**src/rtl/mem_port_arbiter_if.sv**
```systemverilog
// Bus bundle between the two requesters (fetch, data), the arbiter and the single-port memory.
// Handshake: a requester raises *_req with stable addr/we/wdata and holds it until its one-cycle *_ack.
interface mem_port_if;
  logic        if_req;
  logic [12:0] if_addr;
  logic [7:0]  if_rdata;
  logic        if_ack;

  logic        dm_req;
  logic        dm_we;
  logic [12:0] dm_addr;
  logic [7:0]  dm_wdata;
  logic [7:0]  dm_rdata;
  logic        dm_ack;

  logic        mem_en;
  logic        mem_we;
  logic [12:0] mem_addr;
  logic [7:0]  mem_wdata;
  logic [7:0]  mem_rdata;

  logic        busy;
  logic        owner;

  modport slave (
    input  if_req, if_addr, dm_req, dm_we, dm_addr, dm_wdata, mem_rdata,
    output if_rdata, if_ack, dm_rdata, dm_ack,
    output mem_en, mem_we, mem_addr, mem_wdata, busy, owner
  );

  modport master (
    output if_req, if_addr, dm_req, dm_we, dm_addr, dm_wdata, mem_rdata,
    input  if_rdata, if_ack, dm_rdata, dm_ack,
    input  mem_en, mem_we, mem_addr, mem_wdata, busy, owner
  );
endinterface

```
**src/rtl/mem_port_arbiter.sv**
```systemverilog
// Arbitrates one memory port between instruction fetch and data accesses, one transaction at a time,
// with data priority bounded by a starvation counter that eventually forces a fetch grant.
module mem_port_arbiter #(
  parameter int unsigned MEM_LAT      = 1,
  parameter int unsigned STARVE_LIMIT = 3
) (
  input  logic       clk,
  input  logic       rst,
  mem_port_if.slave  bus,
  output logic [1:0] state_o,
  output logic [3:0] starve_cnt_o
);

  typedef enum logic [1:0] {
    IDLE = 2'd0,
    BUSY = 2'd1,
    DONE = 2'd2
  } state_e;

  localparam logic [2:0] WAIT_INIT  = 3'(MEM_LAT);
  localparam logic [3:0] STARVE_MAX = 4'(STARVE_LIMIT);

  state_e      state_q, state_d;
  logic [2:0]  wait_q, wait_d;
  logic [3:0]  starve_q, starve_d;
  logic        owner_q, owner_d;
  logic        txn_we_q, txn_we_d;
  logic        mem_en_q, mem_en_d;
  logic        mem_we_q, mem_we_d;
  logic [12:0] mem_addr_q, mem_addr_d;
  logic [7:0]  mem_wdata_q, mem_wdata_d;
  logic [7:0]  if_rdata_q, if_rdata_d;
  logic [7:0]  dm_rdata_q, dm_rdata_d;
  logic        if_ack_q, if_ack_d;
  logic        dm_ack_q, dm_ack_d;

  logic        grant_dm;
  logic        grant_if;

  // Data wins contention unless fetch has already lost STARVE_LIMIT times in a row.
  assign grant_dm = bus.dm_req && !(bus.if_req && (starve_q == STARVE_MAX));
  assign grant_if = bus.if_req && !grant_dm;

  always_ff @(posedge clk) begin
    if (rst) begin
      state_q     <= IDLE;
      wait_q      <= '0;
      starve_q    <= '0;
      owner_q     <= 1'b0;
      txn_we_q    <= 1'b0;
      mem_en_q    <= 1'b0;
      mem_we_q    <= 1'b0;
      mem_addr_q  <= '0;
      mem_wdata_q <= '0;
      if_rdata_q  <= '0;
      dm_rdata_q  <= '0;
      if_ack_q    <= 1'b0;
      dm_ack_q    <= 1'b0;
    end else begin
      state_q     <= state_d;
      wait_q      <= wait_d;
      starve_q    <= starve_d;
      owner_q     <= owner_d;
      txn_we_q    <= txn_we_d;
      mem_en_q    <= mem_en_d;
      mem_we_q    <= mem_we_d;
      mem_addr_q  <= mem_addr_d;
      mem_wdata_q <= mem_wdata_d;
      if_rdata_q  <= if_rdata_d;
      dm_rdata_q  <= dm_rdata_d;
      if_ack_q    <= if_ack_d;
      dm_ack_q    <= dm_ack_d;
    end
  end

  always_comb begin
    state_d     = state_q;
    wait_d      = wait_q;
    starve_d    = starve_q;
    owner_d     = owner_q;
    txn_we_d    = txn_we_q;
    mem_en_d    = 1'b0;
    mem_we_d    = 1'b0;
    mem_addr_d  = mem_addr_q;
    mem_wdata_d = mem_wdata_q;
    if_rdata_d  = if_rdata_q;
    dm_rdata_d  = dm_rdata_q;
    if_ack_d    = 1'b0;
    dm_ack_d    = 1'b0;

    unique case (state_q)
      IDLE: begin
        if (grant_dm) begin
          state_d     = BUSY;
          wait_d      = WAIT_INIT;
          owner_d     = 1'b1;
          txn_we_d    = bus.dm_we;
          mem_en_d    = 1'b1;
          mem_we_d    = bus.dm_we;
          mem_addr_d  = bus.dm_addr;
          mem_wdata_d = bus.dm_wdata;
          if (bus.if_req && (starve_q != STARVE_MAX)) begin
            starve_d = starve_q + 4'd1;
          end
        end else if (grant_if) begin
          state_d     = BUSY;
          wait_d      = WAIT_INIT;
          owner_d     = 1'b0;
          txn_we_d    = 1'b0;
          mem_en_d    = 1'b1;
          mem_we_d    = 1'b0;
          mem_addr_d  = bus.if_addr;
          mem_wdata_d = 8'h00;
          starve_d    = '0;
        end
      end
      BUSY: begin
        // The read byte is valid in the last BUSY cycle; the ack follows in DONE.
        if (wait_q == 3'd0) begin
          state_d = DONE;
          if (!txn_we_q) begin
            if (owner_q) begin
              dm_rdata_d = bus.mem_rdata;
            end else begin
              if_rdata_d = bus.mem_rdata;
            end
          end
          if_ack_d = !owner_q;
          dm_ack_d = owner_q;
        end else begin
          wait_d = wait_q - 3'd1;
        end
      end
      DONE: begin
        state_d = IDLE;
      end
      default: begin
        state_d = IDLE;
      end
    endcase
  end

  assign bus.mem_en    = mem_en_q;
  assign bus.mem_we    = mem_we_q;
  assign bus.mem_addr  = mem_addr_q;
  assign bus.mem_wdata = mem_wdata_q;
  assign bus.if_rdata  = if_rdata_q;
  assign bus.if_ack    = if_ack_q;
  assign bus.dm_rdata  = dm_rdata_q;
  assign bus.dm_ack    = dm_ack_q;
  assign bus.busy      = (state_q != IDLE);
  assign bus.owner     = owner_q;

  assign state_o      = state_q;
  assign starve_cnt_o = starve_q;

endmodule

```
**src/flat_wrapper.sv**
```systemverilog
// flat-port wrapper written by rule: the top's interface ports become plain ports
module mem_port_arbiter_flat 
#(
  parameter int unsigned MEM_LAT      = 1,
  parameter int unsigned STARVE_LIMIT = 3
)
  (clk, rst, state_o, starve_cnt_o, bus_if_req, bus_if_addr, bus_dm_req, bus_dm_we, bus_dm_addr, bus_dm_wdata, bus_mem_rdata, bus_if_rdata, bus_if_ack, bus_dm_rdata, bus_dm_ack, bus_mem_en, bus_mem_we, bus_mem_addr, bus_mem_wdata, bus_busy, bus_owner);
  mem_port_if bus_i ();
  input  logic clk;
  input  logic rst;
  output logic [1:0] state_o;
  output logic [3:0] starve_cnt_o;
  input wire logic [$bits(bus_i.if_req)-1:0] bus_if_req;
  input wire logic [$bits(bus_i.if_addr)-1:0] bus_if_addr;
  input wire logic [$bits(bus_i.dm_req)-1:0] bus_dm_req;
  input wire logic [$bits(bus_i.dm_we)-1:0] bus_dm_we;
  input wire logic [$bits(bus_i.dm_addr)-1:0] bus_dm_addr;
  input wire logic [$bits(bus_i.dm_wdata)-1:0] bus_dm_wdata;
  input wire logic [$bits(bus_i.mem_rdata)-1:0] bus_mem_rdata;
  output wire logic [$bits(bus_i.if_rdata)-1:0] bus_if_rdata;
  output wire logic [$bits(bus_i.if_ack)-1:0] bus_if_ack;
  output wire logic [$bits(bus_i.dm_rdata)-1:0] bus_dm_rdata;
  output wire logic [$bits(bus_i.dm_ack)-1:0] bus_dm_ack;
  output wire logic [$bits(bus_i.mem_en)-1:0] bus_mem_en;
  output wire logic [$bits(bus_i.mem_we)-1:0] bus_mem_we;
  output wire logic [$bits(bus_i.mem_addr)-1:0] bus_mem_addr;
  output wire logic [$bits(bus_i.mem_wdata)-1:0] bus_mem_wdata;
  output wire logic [$bits(bus_i.busy)-1:0] bus_busy;
  output wire logic [$bits(bus_i.owner)-1:0] bus_owner;
  assign bus_i.if_req = bus_if_req;
  assign bus_i.if_addr = bus_if_addr;
  assign bus_i.dm_req = bus_dm_req;
  assign bus_i.dm_we = bus_dm_we;
  assign bus_i.dm_addr = bus_dm_addr;
  assign bus_i.dm_wdata = bus_dm_wdata;
  assign bus_i.mem_rdata = bus_mem_rdata;
  assign bus_if_rdata = bus_i.if_rdata;
  assign bus_if_ack = bus_i.if_ack;
  assign bus_dm_rdata = bus_i.dm_rdata;
  assign bus_dm_ack = bus_i.dm_ack;
  assign bus_mem_en = bus_i.mem_en;
  assign bus_mem_we = bus_i.mem_we;
  assign bus_mem_addr = bus_i.mem_addr;
  assign bus_mem_wdata = bus_i.mem_wdata;
  assign bus_busy = bus_i.busy;
  assign bus_owner = bus_i.owner;
  mem_port_arbiter #(.MEM_LAT(MEM_LAT), .STARVE_LIMIT(STARVE_LIMIT)) u_core (.clk(clk), .rst(rst), .bus(bus_i), .state_o(state_o), .starve_cnt_o(starve_cnt_o));
endmodule
```
**config.mk**
```make
export PLATFORM = asap7
export DESIGN_NAME = mem_port_arbiter_flat
export DESIGN_NICKNAME = d
export VERILOG_FILES = /design/src/rtl/mem_port_arbiter_if.sv /design/src/rtl/mem_port_arbiter.sv /design/src/flat_wrapper.sv
export SDC_FILE = /design/constraint.sdc
export NUM_CORES = 1
export LEC_CHECK = 0
export BUFFER_PORTS_ARGS = -buffer_cell BUFx4_ASAP7_75t_R
export CORE_MARGIN = 1.5
export CORE_UTILIZATION = 47
export CORNER = TC
export CTS_BUF_LIST = BUFx16f_ASAP7_75t_R
export CTS_CLUSTER_SIZE = 14
export DETAILED_ROUTE_END_ITERATION = 16
export HOLD_SLACK_MARGIN = 3.0
export MAX_ROUTING_LAYER = M5
export PLACE_DENSITY = 0.9
export SYNTH_ARGS = -nofsm -noshare
export SYNTH_HDL_FRONTEND = slang
export SYNTH_SLANG_ARGS = --single-unit
export TNS_END_PERCENT = 5
```
**constraint.sdc**
```tcl
# times in ps, capacitances in fF
create_clock -name clk -period 220 [get_ports clk]
set_input_delay 22 -clock clk [delete_from_list [all_inputs] [get_ports clk]]
set_output_delay 22 -clock clk [all_outputs]
set_load 3 [all_outputs]
```
# Word-level counts from Yosys, hierarchy flattened
# Cells that the tools add are included.
# totals
regBits	52
in_bits	47
output_inout_bits	49
elab_cells	69
# classes
addsub	2
n_eq_ne	7
n_mux	20
bitwise_logic	6
reduce_logical	21
# op_table
op	n
$mux W13	2
$mux W8	2
$mux W4	3
$mux W3	3
$reduce_and A4 Y1	2
$mux W2	3
$not A1 Y1	6
$pmux W3 S2	1
$reduce_and A3 Y1	2
$reduce_bool A2 Y1	3
$reduce_or A3 Y1	2
$mux W1	5
$add A4 B1 Y4 const B	1
$eq A4 B2 Y1 const B	1
$logic_and A1 B1 Y1	4
$ne A2 B2 Y1 const B	2
$ne A4 B2 Y1 const B	1
$pmux W2 S2	1
$reduce_and A2 Y1	2
$logic_not A1 Y1	3
$logic_not A3 Y1	1
$ne A3 B1 Y1 const B	1
$sub A3 B1 Y3 const B	1
$eq A2 B1 Y1 const B	1
3 further kinds	3

# Logic depth before layout (Yosys ltp)
# Gate-level depths: netlist of run 1.
# logic_depth
word_depth	9
mapped_depth	7

# Worst setup path after synthesis of run 1
# No wires, ideal clock.
# synth_path
path_kind	register -> register
from	register u_core.wait_q[1]
to	register u_core.if_rdata_q[1] (netlist: u_core.bus.if_rdata[1])
setup_time_ps	20.1
arrival_time_ps	216.9
t_required_ps	199.9
setup_slack_ps	-17.0
stages_incl_launch_ff	7
path_cell_list	DFFHQNx1 NAND3x2 OR5x1 BUFx6f BUFx12f NAND2x1 OA211x2
# synth_between
elab_chain_len	2
# synth_rtl
element	line	rtl
from (decl)	mem_port_arbiter.sv:24	logic [2:0] wait_q, wait_d;
from (signal assigned)	mem_port_arbiter.sv:61	wait_q <= wait_d;
$logic_not A3 Y1	mem_port_arbiter.sv:119	if (wait_q == 3'd0) begin
$reduce_and A4 Y1 (no line)	--	
to (signal assigned)	mem_port_arbiter.sv:69	if_rdata_q <= if_rdata_d;
to (decl)	mem_port_arbiter.sv:32	logic [7:0] if_rdata_q, if_rdata_d;
# Every way passes these cells.
# A chain may end at the register's enable or synchronous reset.

# Worst setup path after layout of run 1
# layout_path
from	register u_core.state_q[1] (netlist: u_core.state_o[1])
to	register u_core.if_rdata_q[0] (netlist: u_core.bus.if_rdata[0])
# layout_between
elab_chain_len	2
# layout_rtl
element	line	rtl
from (decl)	mem_port_arbiter.sv:23	state_e state_q, state_d;
from (signal assigned)	mem_port_arbiter.sv:60	state_q <= state_d;
$eq A2 B1 Y1	mem_port_arbiter.sv:91	unique case (state_q)
$reduce_and A4 Y1 (no line)	--	
# Every way passes these cells.

==> results.ini, run 1 <==
[outcome]
status = complete, but fails checks
violations = negative setup slack

[routing]
drc = 0
vias = 3269
first_iter_violations = 68
dr.pass1.iters = 3
antenna_left = 0
routed_wl_um = 940
routedWlPerCell_um = 1.87
vias_per_cell = 6.51

[sta]
fmax_mhz = 4470
slew_viol_final = 0
timing.final.crit_share_pct = 102
setup_viol = 13
fin_ws_ps = -3.52
slew-limit-headroom_pct = 81.0
rsz0062_at_grt = yes
skew_ps = 2.72
worst_slew_pin_slew_ps = 60.8
hold_slack_ps = 8.19
finalHoldViolCount = 0
layout_min_cycle_time_ps = 224

[final_layout]
final_util_pct = 65.8
multiInputGateArea_um2 = 19.2
n_fill_cell = 418
regArea_um2 = 15.2
antennaDiodeCount = 0
drive_above_1_share_pct = 47.9
synthToLayoutAreaGrowth_pct = 35.3
nNetsFinal = 482

[placement]
hpwl_um = 708
dp_slack_ps = -7.48
portBuffers = 95
gp_congestion = 0.540

[yosys]
synth_flop_cell = DFFHQNx1
yosysMostFrequentCell = INVx1
ys_seq_elements = 52
synth_common_cells = 54 x INVx1, 53 x AND3x1, 52 x DFFHQNx1
synth_cell_types = 28
synth_area_leaders = DFFHQNx1 38%, AND3x1 12%, OA21x2 11%, OA211x2 6.2%, INVx1 6.0%
async_flop_share_pct = 0
synth_top_area_share_pct = 38.3
syn_nets = 379
yosysWarnings = 1
synthCells = 332
syn_area_um2 = 39.5
avgSynthCellArea_um2 = 0.119
ys_seq_area_share_pct = 38.3
yosys.area.top_type = DFFHQNx1

[power_and_ir_drop]
p_switching_mw = 0.246
p_total_mw = 0.897
p_comb_share_pct = 27.7
p_clk_share_pct = 34.9
ir_drop_v = 0.00596
share_seq_of_total_power_pct = 37.4
intPower_mw = 0.651
p_leak_nw = 54.5
powerDensity_nw_per_um2 = 16800
switching_share_pct = 27.4

[grt]
grt_max_degree = 27
grt_pass1_wl_um = 1470
track_usage_pct = 9.82
grt_overflow = 0
first_global_vias = 3196

[clock_network]
cts.clk_slew.worst_paths_ps = 14
worstSkewPairLatency_ps = 42
cts_root_buf = BUFx16f
cts_buffers = 5
postCtsSetupRepairBufs = 0
hold_buffers = 0
numClockSinks = 52
cts_tree = built
clockBufferDepth = 2
htree_levels = 2

[critical_path]
worstReg2RegStart = u_core.state_o[1]
cp.required_ps = 249
startpoint = u_core.state_o[1]
path_class = register to register
cp.arrival_ps = 253
end_kind = register
startpoint_type = register
reg2reg_depth = 6
crit_path_max_fanout = 8

[floorplan]
die_area_um2 = 148
die_h_um = 12.2
rows = 33
coreArea_um2 = 81.3
die_width_um = 12.2
io_pins = 96
start_util_pct = 48.6

[flow_run]
drv_cap = 0

[worst_hold_path]
hp-start = bus_dm_we
holdPathStages = 2
hp-class = input port to register

==> routing by layer <==
metal | vias up | part of all wire, % | GRT usage (%) | wire [um]
M1 | 1310 | - | - | -
M2 | 1686 | 33 | 14.8 | 314
M3 | 220 | 48 | 15.4 | 453
M4 | 53 | 11 | 3.01 | 106
M5 | 0 | 6.8 | 3.61 | 64
M6 | 0 | 0 | - | 0
M7 | - | 0 | - | 0
==> worst max-delay path: stages, from the launching register on <==
cell,delay (ps)
DFFHQNx1,62
BUFx3,27
INVx5,7
OR5x1,45
BUFx6f,28
NAND2x1,13
OA211x2,28
==> sequential cells by signal (all words and copies together) (netlist names) <==
name / count
u_core.bus.mem_addr: 13
u_core.bus.dm_rdata: 8
u_core.bus.if_rdata: 8
u_core.bus.mem_wdata: 8
u_core.starve_cnt_o: 4
u_core.wait_q: 3
u_core.state_o: 2
u_core.bus.dm_ack: 1
u_core.bus.if_ack: 1
u_core.bus.mem_en: 1
u_core.bus.mem_we: 1
u_core.bus.owner: 1
u_core.txn_we_q: 1
==> cell type report <==
cell class                      count  share of cell area [%]
Clock buffer                        6                    3.60
Sequential cell                    52                    28.4
Clock inverter                      2                   0.845
Tap cell                           66                    3.60
Multi-Input combinational cell    197                    35.9
Inverter                           56                    4.72
Timing Repair Buffer              123                    23.0
==> stage by stage <==
stage	std cells	setup TNS (ps)	cell area (um2)
floorplan	332	-49.9	39.6
global placement	492	-48.8	50.8
detailed placement	492	-108	50.8
CTS	502	-31.3	53.4
global route	502	-89.3	53.5
finish	502	-29.8	53.5
==> power by group through the flow <==
| stage | clock [mW] | sequential [mW] | combinational, mW |
|---|---|---|---|
| after floorplan | 0 | 0.342 | 0.169 |
| after global placement | 0 | 0.343 | 0.241 |
| after detailed placement | 0 | 0.343 | 0.244 |
| after CTS | 0.315 | 0.336 | 0.247 |
| after global routing | 0.323 | 0.337 | 0.258 |
| final | 0.313 | 0.336 | 0.248 |
==> cells in the final DEF (no fill, tap or decap) <==
cell type and count:
BUFx4 95, INVx1 54, AND3x1 52, DFFHQNx1 51, OA21x2 42, BUFx3 23
OA211x2 21, NAND2x1 17, AO21x1 16, OR3x1 14, NOR2x1 13, BUFx16f 6
BUFx6f 3, INVx5 2, NAND2x2 2, OR5x1 2, AND3x2 2, AOI21x1 2
AND4x1 2, OR2x2 2, AND2x2 2, AND5x1 2, BUFx2 2, INVx2 1
NAND3x2 1, NAND3x1 1, AO21x2 1, AND4x2 1, OR4x1 1, AND2x4 1
CKINVDCx6p67 1, DFFHQNx2 1
==> repair_timing <==
action / in CTS / in global routing
gates cloned: 2 / 0
setup endpoints to repair: 16 / 32
pin swaps: 2 / 13
resized for setup: 1 / 2
hold endpoints to repair: 0 / 0
==> worst paths after layout <==
path | end | slack, ps
worst max-delay path | u_core.bus.if_rdata[0] | -4
worst min-delay path | u_core.bus.mem_we | 8
worst max register to register | u_core.bus.if_rdata[0] | -4
worst min register to register | u_core.bus.if_ack | 62
==> cell families (layout without fill, tap and decap cells) <==
group | after synthesis | after routing | share of synthesized area [%]
and+or+nand+nor | 115 | 115 | 26.8
buffers and inverters | 83 | 187 | 13.4
AOI/OAI and AO/OA | 82 | 82 | 21.4
DFF | 52 | 52 | 38.3
Note: power is estimated with default switching activity, not from simulation.
==> run 2: changes to the inputs <==
--- a/config.mk
+++ b/config.mk
@@ -8,3 +8,2 @@
 export BUFFER_PORTS_ARGS = -buffer_cell BUFx4_ASAP7_75t_R
-export CORE_MARGIN = 1.5
 export CORE_UTILIZATION = 47
--- a/constraint.sdc
+++ b/constraint.sdc
@@ -4,2 +4,2 @@
 set_output_delay 22 -clock clk [all_outputs]
-set_load 3 [all_outputs]
+set_load 1 [all_outputs]
==> results.ini, run 2 (synthesis gave the netlist of run 1 again) <==
[critical_path]
worstReg2RegStart = u_core.state_o[1]
cp.arrival_ps = 258  ; +6 ps
path_class = register to register
startpoint_type = register
crit_path_max_fanout = 8  ; unchanged
reg2reg_depth = 4  ; -2
r2r_end = u_core.wait_q[1]
cp.required_ps = 258  ; +9 ps
end_kind = register
r2r_setup_slack_ps = 0.04  ; +4 ps

[final_layout]
final_cell_mix = 95 x BUFx4, 54 x INVx1, 52 x AND3x1
synthToLayoutAreaGrowth_pct = 34.7
nNetsFinal = 479  ; -0.62%
antennaDiodeCount = 0  ; unchanged
final_common_cell = BUFx4
final_util_pct = 65.5  ; -0.30 points
drive_above_1_share_pct = 47.1  ; -0.82 points
largest_reg_flops = 13  ; unchanged

[routing]
routedWlPerCell_um = 1.74  ; -6.9%
antenna_left = 0  ; unchanged
dr.pass1.iters = 2  ; -1
vias_per_cell = 6.55  ; +0.60%
routed_wl_um = 870  ; -7.4%
first_iter_violations = 95  ; +40%
drc = 0  ; unchanged
vias = 3269  ; unchanged

[power_and_ir_drop]
share_seq_of_total_power_pct = 38.4  ; +1.0 points
powerDensity_nw_per_um2 = 16400  ; -2.0%
p_total_mw = 0.875  ; -2.4%
ir_drop_v = 0.00691  ; +16%
p_clk_share_pct = 35.8  ; +0.9 points
intPower_mw = 0.650  ; -0.23%
p_leak_nw = 54.1  ; -0.79%
switching_share_pct = 25.7  ; -1.6 points
p_comb_share_pct = 25.8  ; -1.9 points
p_switching_mw = 0.225  ; -8.3%

[outcome]
status = finished, final reports clean

[grt]
grt_max_degree = 34  ; +26%
track_usage_pct = 11.3  ; +1.4 points
first_global_vias = 3175  ; -0.66%
grt_overflow = 0  ; unchanged
grt_pass1_wl_um = 1410  ; -4.0%

[floorplan]
die_h_um = 11.2  ; -8.2%
die_width_um = 11.2  ; -8.2%
die_area_um2 = 125  ; -16%
rows = 33  ; unchanged
io_pins = 96  ; unchanged
start_util_pct = 48.6  ; unchanged
coreArea_um2 = 81.3  ; unchanged

[clock_network]
cts_buffers = 5  ; unchanged
hold_buffers = 0  ; unchanged
worstSkewPairLatency_ps = 42  ; about the same
htree_levels = 2  ; unchanged
cts_tree = built
postCtsSetupRepairBufs = 0  ; unchanged
numClockSinks = 52  ; unchanged
cts_root_buf = BUFx16f
cts.clk_slew.worst_paths_ps = 13  ; about the same
clockBufferDepth = 2  ; unchanged

[worst_hold_path]
whs_endpoint = u_core.bus.mem_we
hp-start = bus_dm_we
hp-class = input port to register
holdPathStages = 2  ; unchanged

[sta]
slew_viol_final = 0  ; unchanged
fmax_mhz = 4550  ; +1.6%
rsz0062_at_grt = yes
setup_viol = 0  ; -13
slew-limit-headroom_pct = 79.9  ; -1.1 points
timing.final.crit_share_pct = 100  ; -1.6 points
finalHoldViolCount = 0  ; unchanged
setup_tns_ps = 0  ; +29.8 ps
layout_min_cycle_time_ps = 220  ; -3.55 ps
worst_slew_pin_slew_ps = 64.2  ; +3.45 ps
fin_ws_ps = 0.0369  ; +3.55 ps
skew_ps = 3.84  ; +1.12 ps

[placement]
portBuffers = 95  ; unchanged
gp_congestion = 0.559  ; +3.5%
dp_slack_ps = -0.293  ; +7.19 ps
hpwl_um = 642  ; -9.3%

[flow_run]
drv_cap = 0  ; unchanged

-- run 2: area by class of cell --
type                    instances  area [um2]
clock buffers                   6        1.92
clock inverters                 2       0.452
fillers                       408        28.1
inverters                      56        2.49
multi-input cells             198        19.2
flip-flops and latches         52        15.2
well taps                      66        1.92
repair buffers                119        12.1
-- run 2: worst max path at each step --
stage                      start                      to  slack (ps)
2_1_floorplan   u_core.wait_q[0]  u_core.bus.dm_rdata[5]         -10
3_3_place_gp   u_core.state_o[1]  u_core.starve_cnt_o[3]           3
3_5_place_dp   u_core.state_o[1]  u_core.starve_cnt_o[3]        -0.3
4_1_cts        u_core.state_o[1]  u_core.starve_cnt_o[3]           1
5_1_grt        u_core.state_o[1]        u_core.wait_q[1]          -5
6_report       u_core.state_o[1]        u_core.wait_q[1]        0.04
-- run 2: worst max-delay path, stage by stage, from the launching register on --
cell,delay [ps]
DFFHQNx1,67
OA211x2,65
OA211x2,37
OA21x2,24
AO21x1,21
-- run 2: through the flow --
| stage | instance area, um2 | hold slack [ps] | cells |
|---|---|---|---|
| after floorplan | 39.6 | 26.3 | 332 |
| after global placement | 50.7 | 51.7 | 490 |
| after detailed placement | 50.7 | 51.6 | 490 |
| after CTS | 53.2 | 6.73 | 499 |
| after global routing | 53.2 | 6.30 | 499 |
| final | 53.2 | 7.77 | 499 |
-- run 2: timing repair --
action / CTS / global route
pin swaps: 0 / 10
cloned: 1 / 0
gates resized for setup: 1 / 3
endpoints found under the setup margin: 7 / 35
-- run 2: power groups by stage --
| stage | Clock (mW) | Sequential, mW | Combinational [mW] |
|---|---|---|---|
| global route | 0.324 | 0.337 | 0.236 |
| CTS | 0.314 | 0.336 | 0.225 |
| global placement | 0 | 0.343 | 0.220 |
| detailed placement | 0 | 0.343 | 0.222 |
| finish | 0.313 | 0.336 | 0.226 |
| floorplan | 0 | 0.342 | 0.149 |
-- run 2: layer usage --
layer,part of all wire [%],up-vias,global-route usage (%),wire length (um)
M2,34,1664,17.6,299
M6,0,0,-,0
M1,-,1306,-,-
M4,12,47,3.18,103
M3,48,252,17.9,420
M7,0,-,-,0
M5,5.3,0,3.41,46
==> run 3: changes to the inputs <==
Settings changed: SETUP_SLACK_MARGIN from default to 15.0.
==> results.ini, run 3 (synthesis gave the netlist of run 1 again) <==
[sta]
rsz0062_at_grt = yes
fin_ws_ps = -2.35  ; -2.38 ps
setup_viol = 1  ; +1
finalHoldViolCount = 0  ; unchanged
fmax_mhz = 4500  ; -1.1%
worst_slew_pin_slew_ps = 63.9  ; -0.364 ps
layout_min_cycle_time_ps = 222  ; +2.38 ps
skew_ps = 3.59  ; -0.246 ps
hold_slack_ps = 7.54  ; -0.224 ps
slew-limit-headroom_pct = 80.0  ; +0.11 points
timing.final.crit_share_pct = 101  ; +1.1 points
slew_viol_final = 0  ; unchanged

[routing]
wl_m2_um = 317  ; +6.0%
drc = 0  ; unchanged
vias = 3274  ; +0.15%
m4_length_um = 98  ; -4.9%
routedWlPerCell_um = 1.81  ; +3.8%
wl_m3_um = 445  ; +6.0%
antenna_left = 0  ; unchanged
routed_wl_um = 910  ; +4.6%
vias_per_cell = 6.51  ; -0.64%
first_iter_violations = 87  ; -8.4%
dr.pass1.iters = 3  ; +1

[power_and_ir_drop]
ir_drop_v = 0.00697  ; +0.85%
p_total_mw = 0.883  ; +0.95%
p_leak_nw = 54.8  ; +1.3%
powerDensity_nw_per_um2 = 16400  ; -0.17%

[critical_path]
startpoint = u_core.state_o[1]
cp-endpoint = u_core.wait_q[1]
end_kind = register
cp.required_ps = 258  ; about the same
worstReg2RegStart = u_core.state_o[1]
path_class = register to register
startpoint_type = register
r2r_end = u_core.wait_q[1]
r2r_setup_slack_ps = -2  ; -2 ps
reg2reg_depth = 4  ; unchanged
cp.arrival_ps = 261  ; +2 ps
crit_path_max_fanout = 5  ; -3

[worst_hold_path]
hp-class = input port to register

[final_layout]
antennaDiodeCount = 0  ; unchanged
nNetsFinal = 483  ; +0.84%
final_common_cell = BUFx4
fin_cells = 503  ; +0.80%
drive_above_1_share_pct = 47.8  ; +0.71 points
final_cell_mix = 95 x BUFx4, 54 x INVx1, 52 x AND3x1
largest_reg_flops = 13  ; unchanged
synthToLayoutAreaGrowth_pct = 36.2

[clock_network]
cts_root_buf = BUFx16f
numClockSinks = 52  ; unchanged
hold_buffers = 0  ; unchanged
postCtsSetupRepairBufs = 0  ; unchanged
htree_levels = 2  ; unchanged
cts_tree = built
worstSkewPairLatency_ps = 42  ; about the same
clockBufferDepth = 2  ; unchanged
cts_buffers = 5  ; unchanged
cts.clk_slew.worst_paths_ps = 13  ; about the same

[outcome]
status = complete, but fails checks
violations = negative setup slack

[floorplan]
io_pins = 96  ; unchanged
die_width_um = 11.2  ; unchanged
die_h_um = 11.2  ; unchanged
die_area_um2 = 125  ; unchanged
start_util_pct = 48.6  ; unchanged
coreArea_um2 = 81.3  ; unchanged
rows = 33  ; unchanged

[placement]
portBuffers = 95  ; unchanged
dp.cells = 490  ; unchanged
hpwl_um = 642  ; unchanged
gp_congestion = 0.559  ; unchanged

[flow_run]
drv_cap = 0  ; unchanged

[grt]
grt_overflow = 0  ; unchanged
grt_pass1_wl_um = 1420  ; +1.0%
grt_max_degree = 34  ; unchanged
first_global_vias = 3180  ; +0.16%
track_usage_pct = 11.4  ; +0.13 points

## run 3: how the worst min path moves through the flow
stage / start / to / cells after the start
detailed placement: bus_dm_we / u_core.bus.mem_we / 2
global route: bus_dm_we / u_core.bus.mem_we / 2
finish: bus_dm_we / u_core.bus.mem_we / 2
CTS: bus_dm_we / u_core.bus.mem_we / 2
floorplan: bus_dm_we / u_core.bus.mem_we / 1
global placement: bus_dm_we / u_core.bus.mem_we / 2
## run 3: worst max-delay path: stages, from the launching register on
cell	delay, ps
DFFHQNx1	71
OA211x2	63
OA211x2	38
OA21x2	25
AO21x1	21
## run 3: routing by layer
layer / vias to the layer above / global-route usage (%) / part of all wire (%)
M4: 49 / 3.18 / 11
M1: 1317 / - / -
M3: 240 / 18.3 / 49
M7: - / - / 0
M2: 1668 / 17.6 / 35
M6: 0 / - / 0
M5: 0 / 3.41 / 5.3
## run 3: final cells by class
| type | count | area (um2) |
|---|---|---|
| clock inverters | 2 | 0.452 |
| clock buffers | 6 | 1.92 |
| fillers | 402 | 27.5 |
| multi-input cells | 199 | 19.5 |
| well taps | 66 | 1.92 |
| inverters | 56 | 2.52 |
| repair buffers | 122 | 12.4 |
| flip-flops and latches | 52 | 15.2 |
## run 3: timing repair
action	4_1_cts	5_1_grt
gates cloned	3	2
setup endpoints to repair	45	48
gates resized for setup	6	5
pin swaps	3	28
## run 3: through the flow
| step | util, % | setup WS, ps | TNS [ps] | cell area, um2 |
|---|---|---|---|---|
| 2_1_floorplan | - | -9.59 | -50.6 | 39.6 |
| 5_1_grt | 66.2 | -5.28 | -51.8 | 53.8 |
| 4_1_cts | 65.8 | 2.92 | 0 | 53.5 |
| 3_3_place_gp | 62.3 | 2.98 | 0 | 50.7 |
| 6_report | 66.2 | -2.35 | -2.35 | 53.8 |
| 3_5_place_dp | 62.3 | -0.293 | -0.293 | 50.7 |
## run 3: where the power goes
group | leakage (nW) | switching [mW] | internal (mW)
combinational | 39.7 | 0.0955 | 0.138
sequential | 11.7 | 0.0150 | 0.321
clock | 3.37 | 0.118 | 0.196
total | 54.8 | 0.229 | 0.655
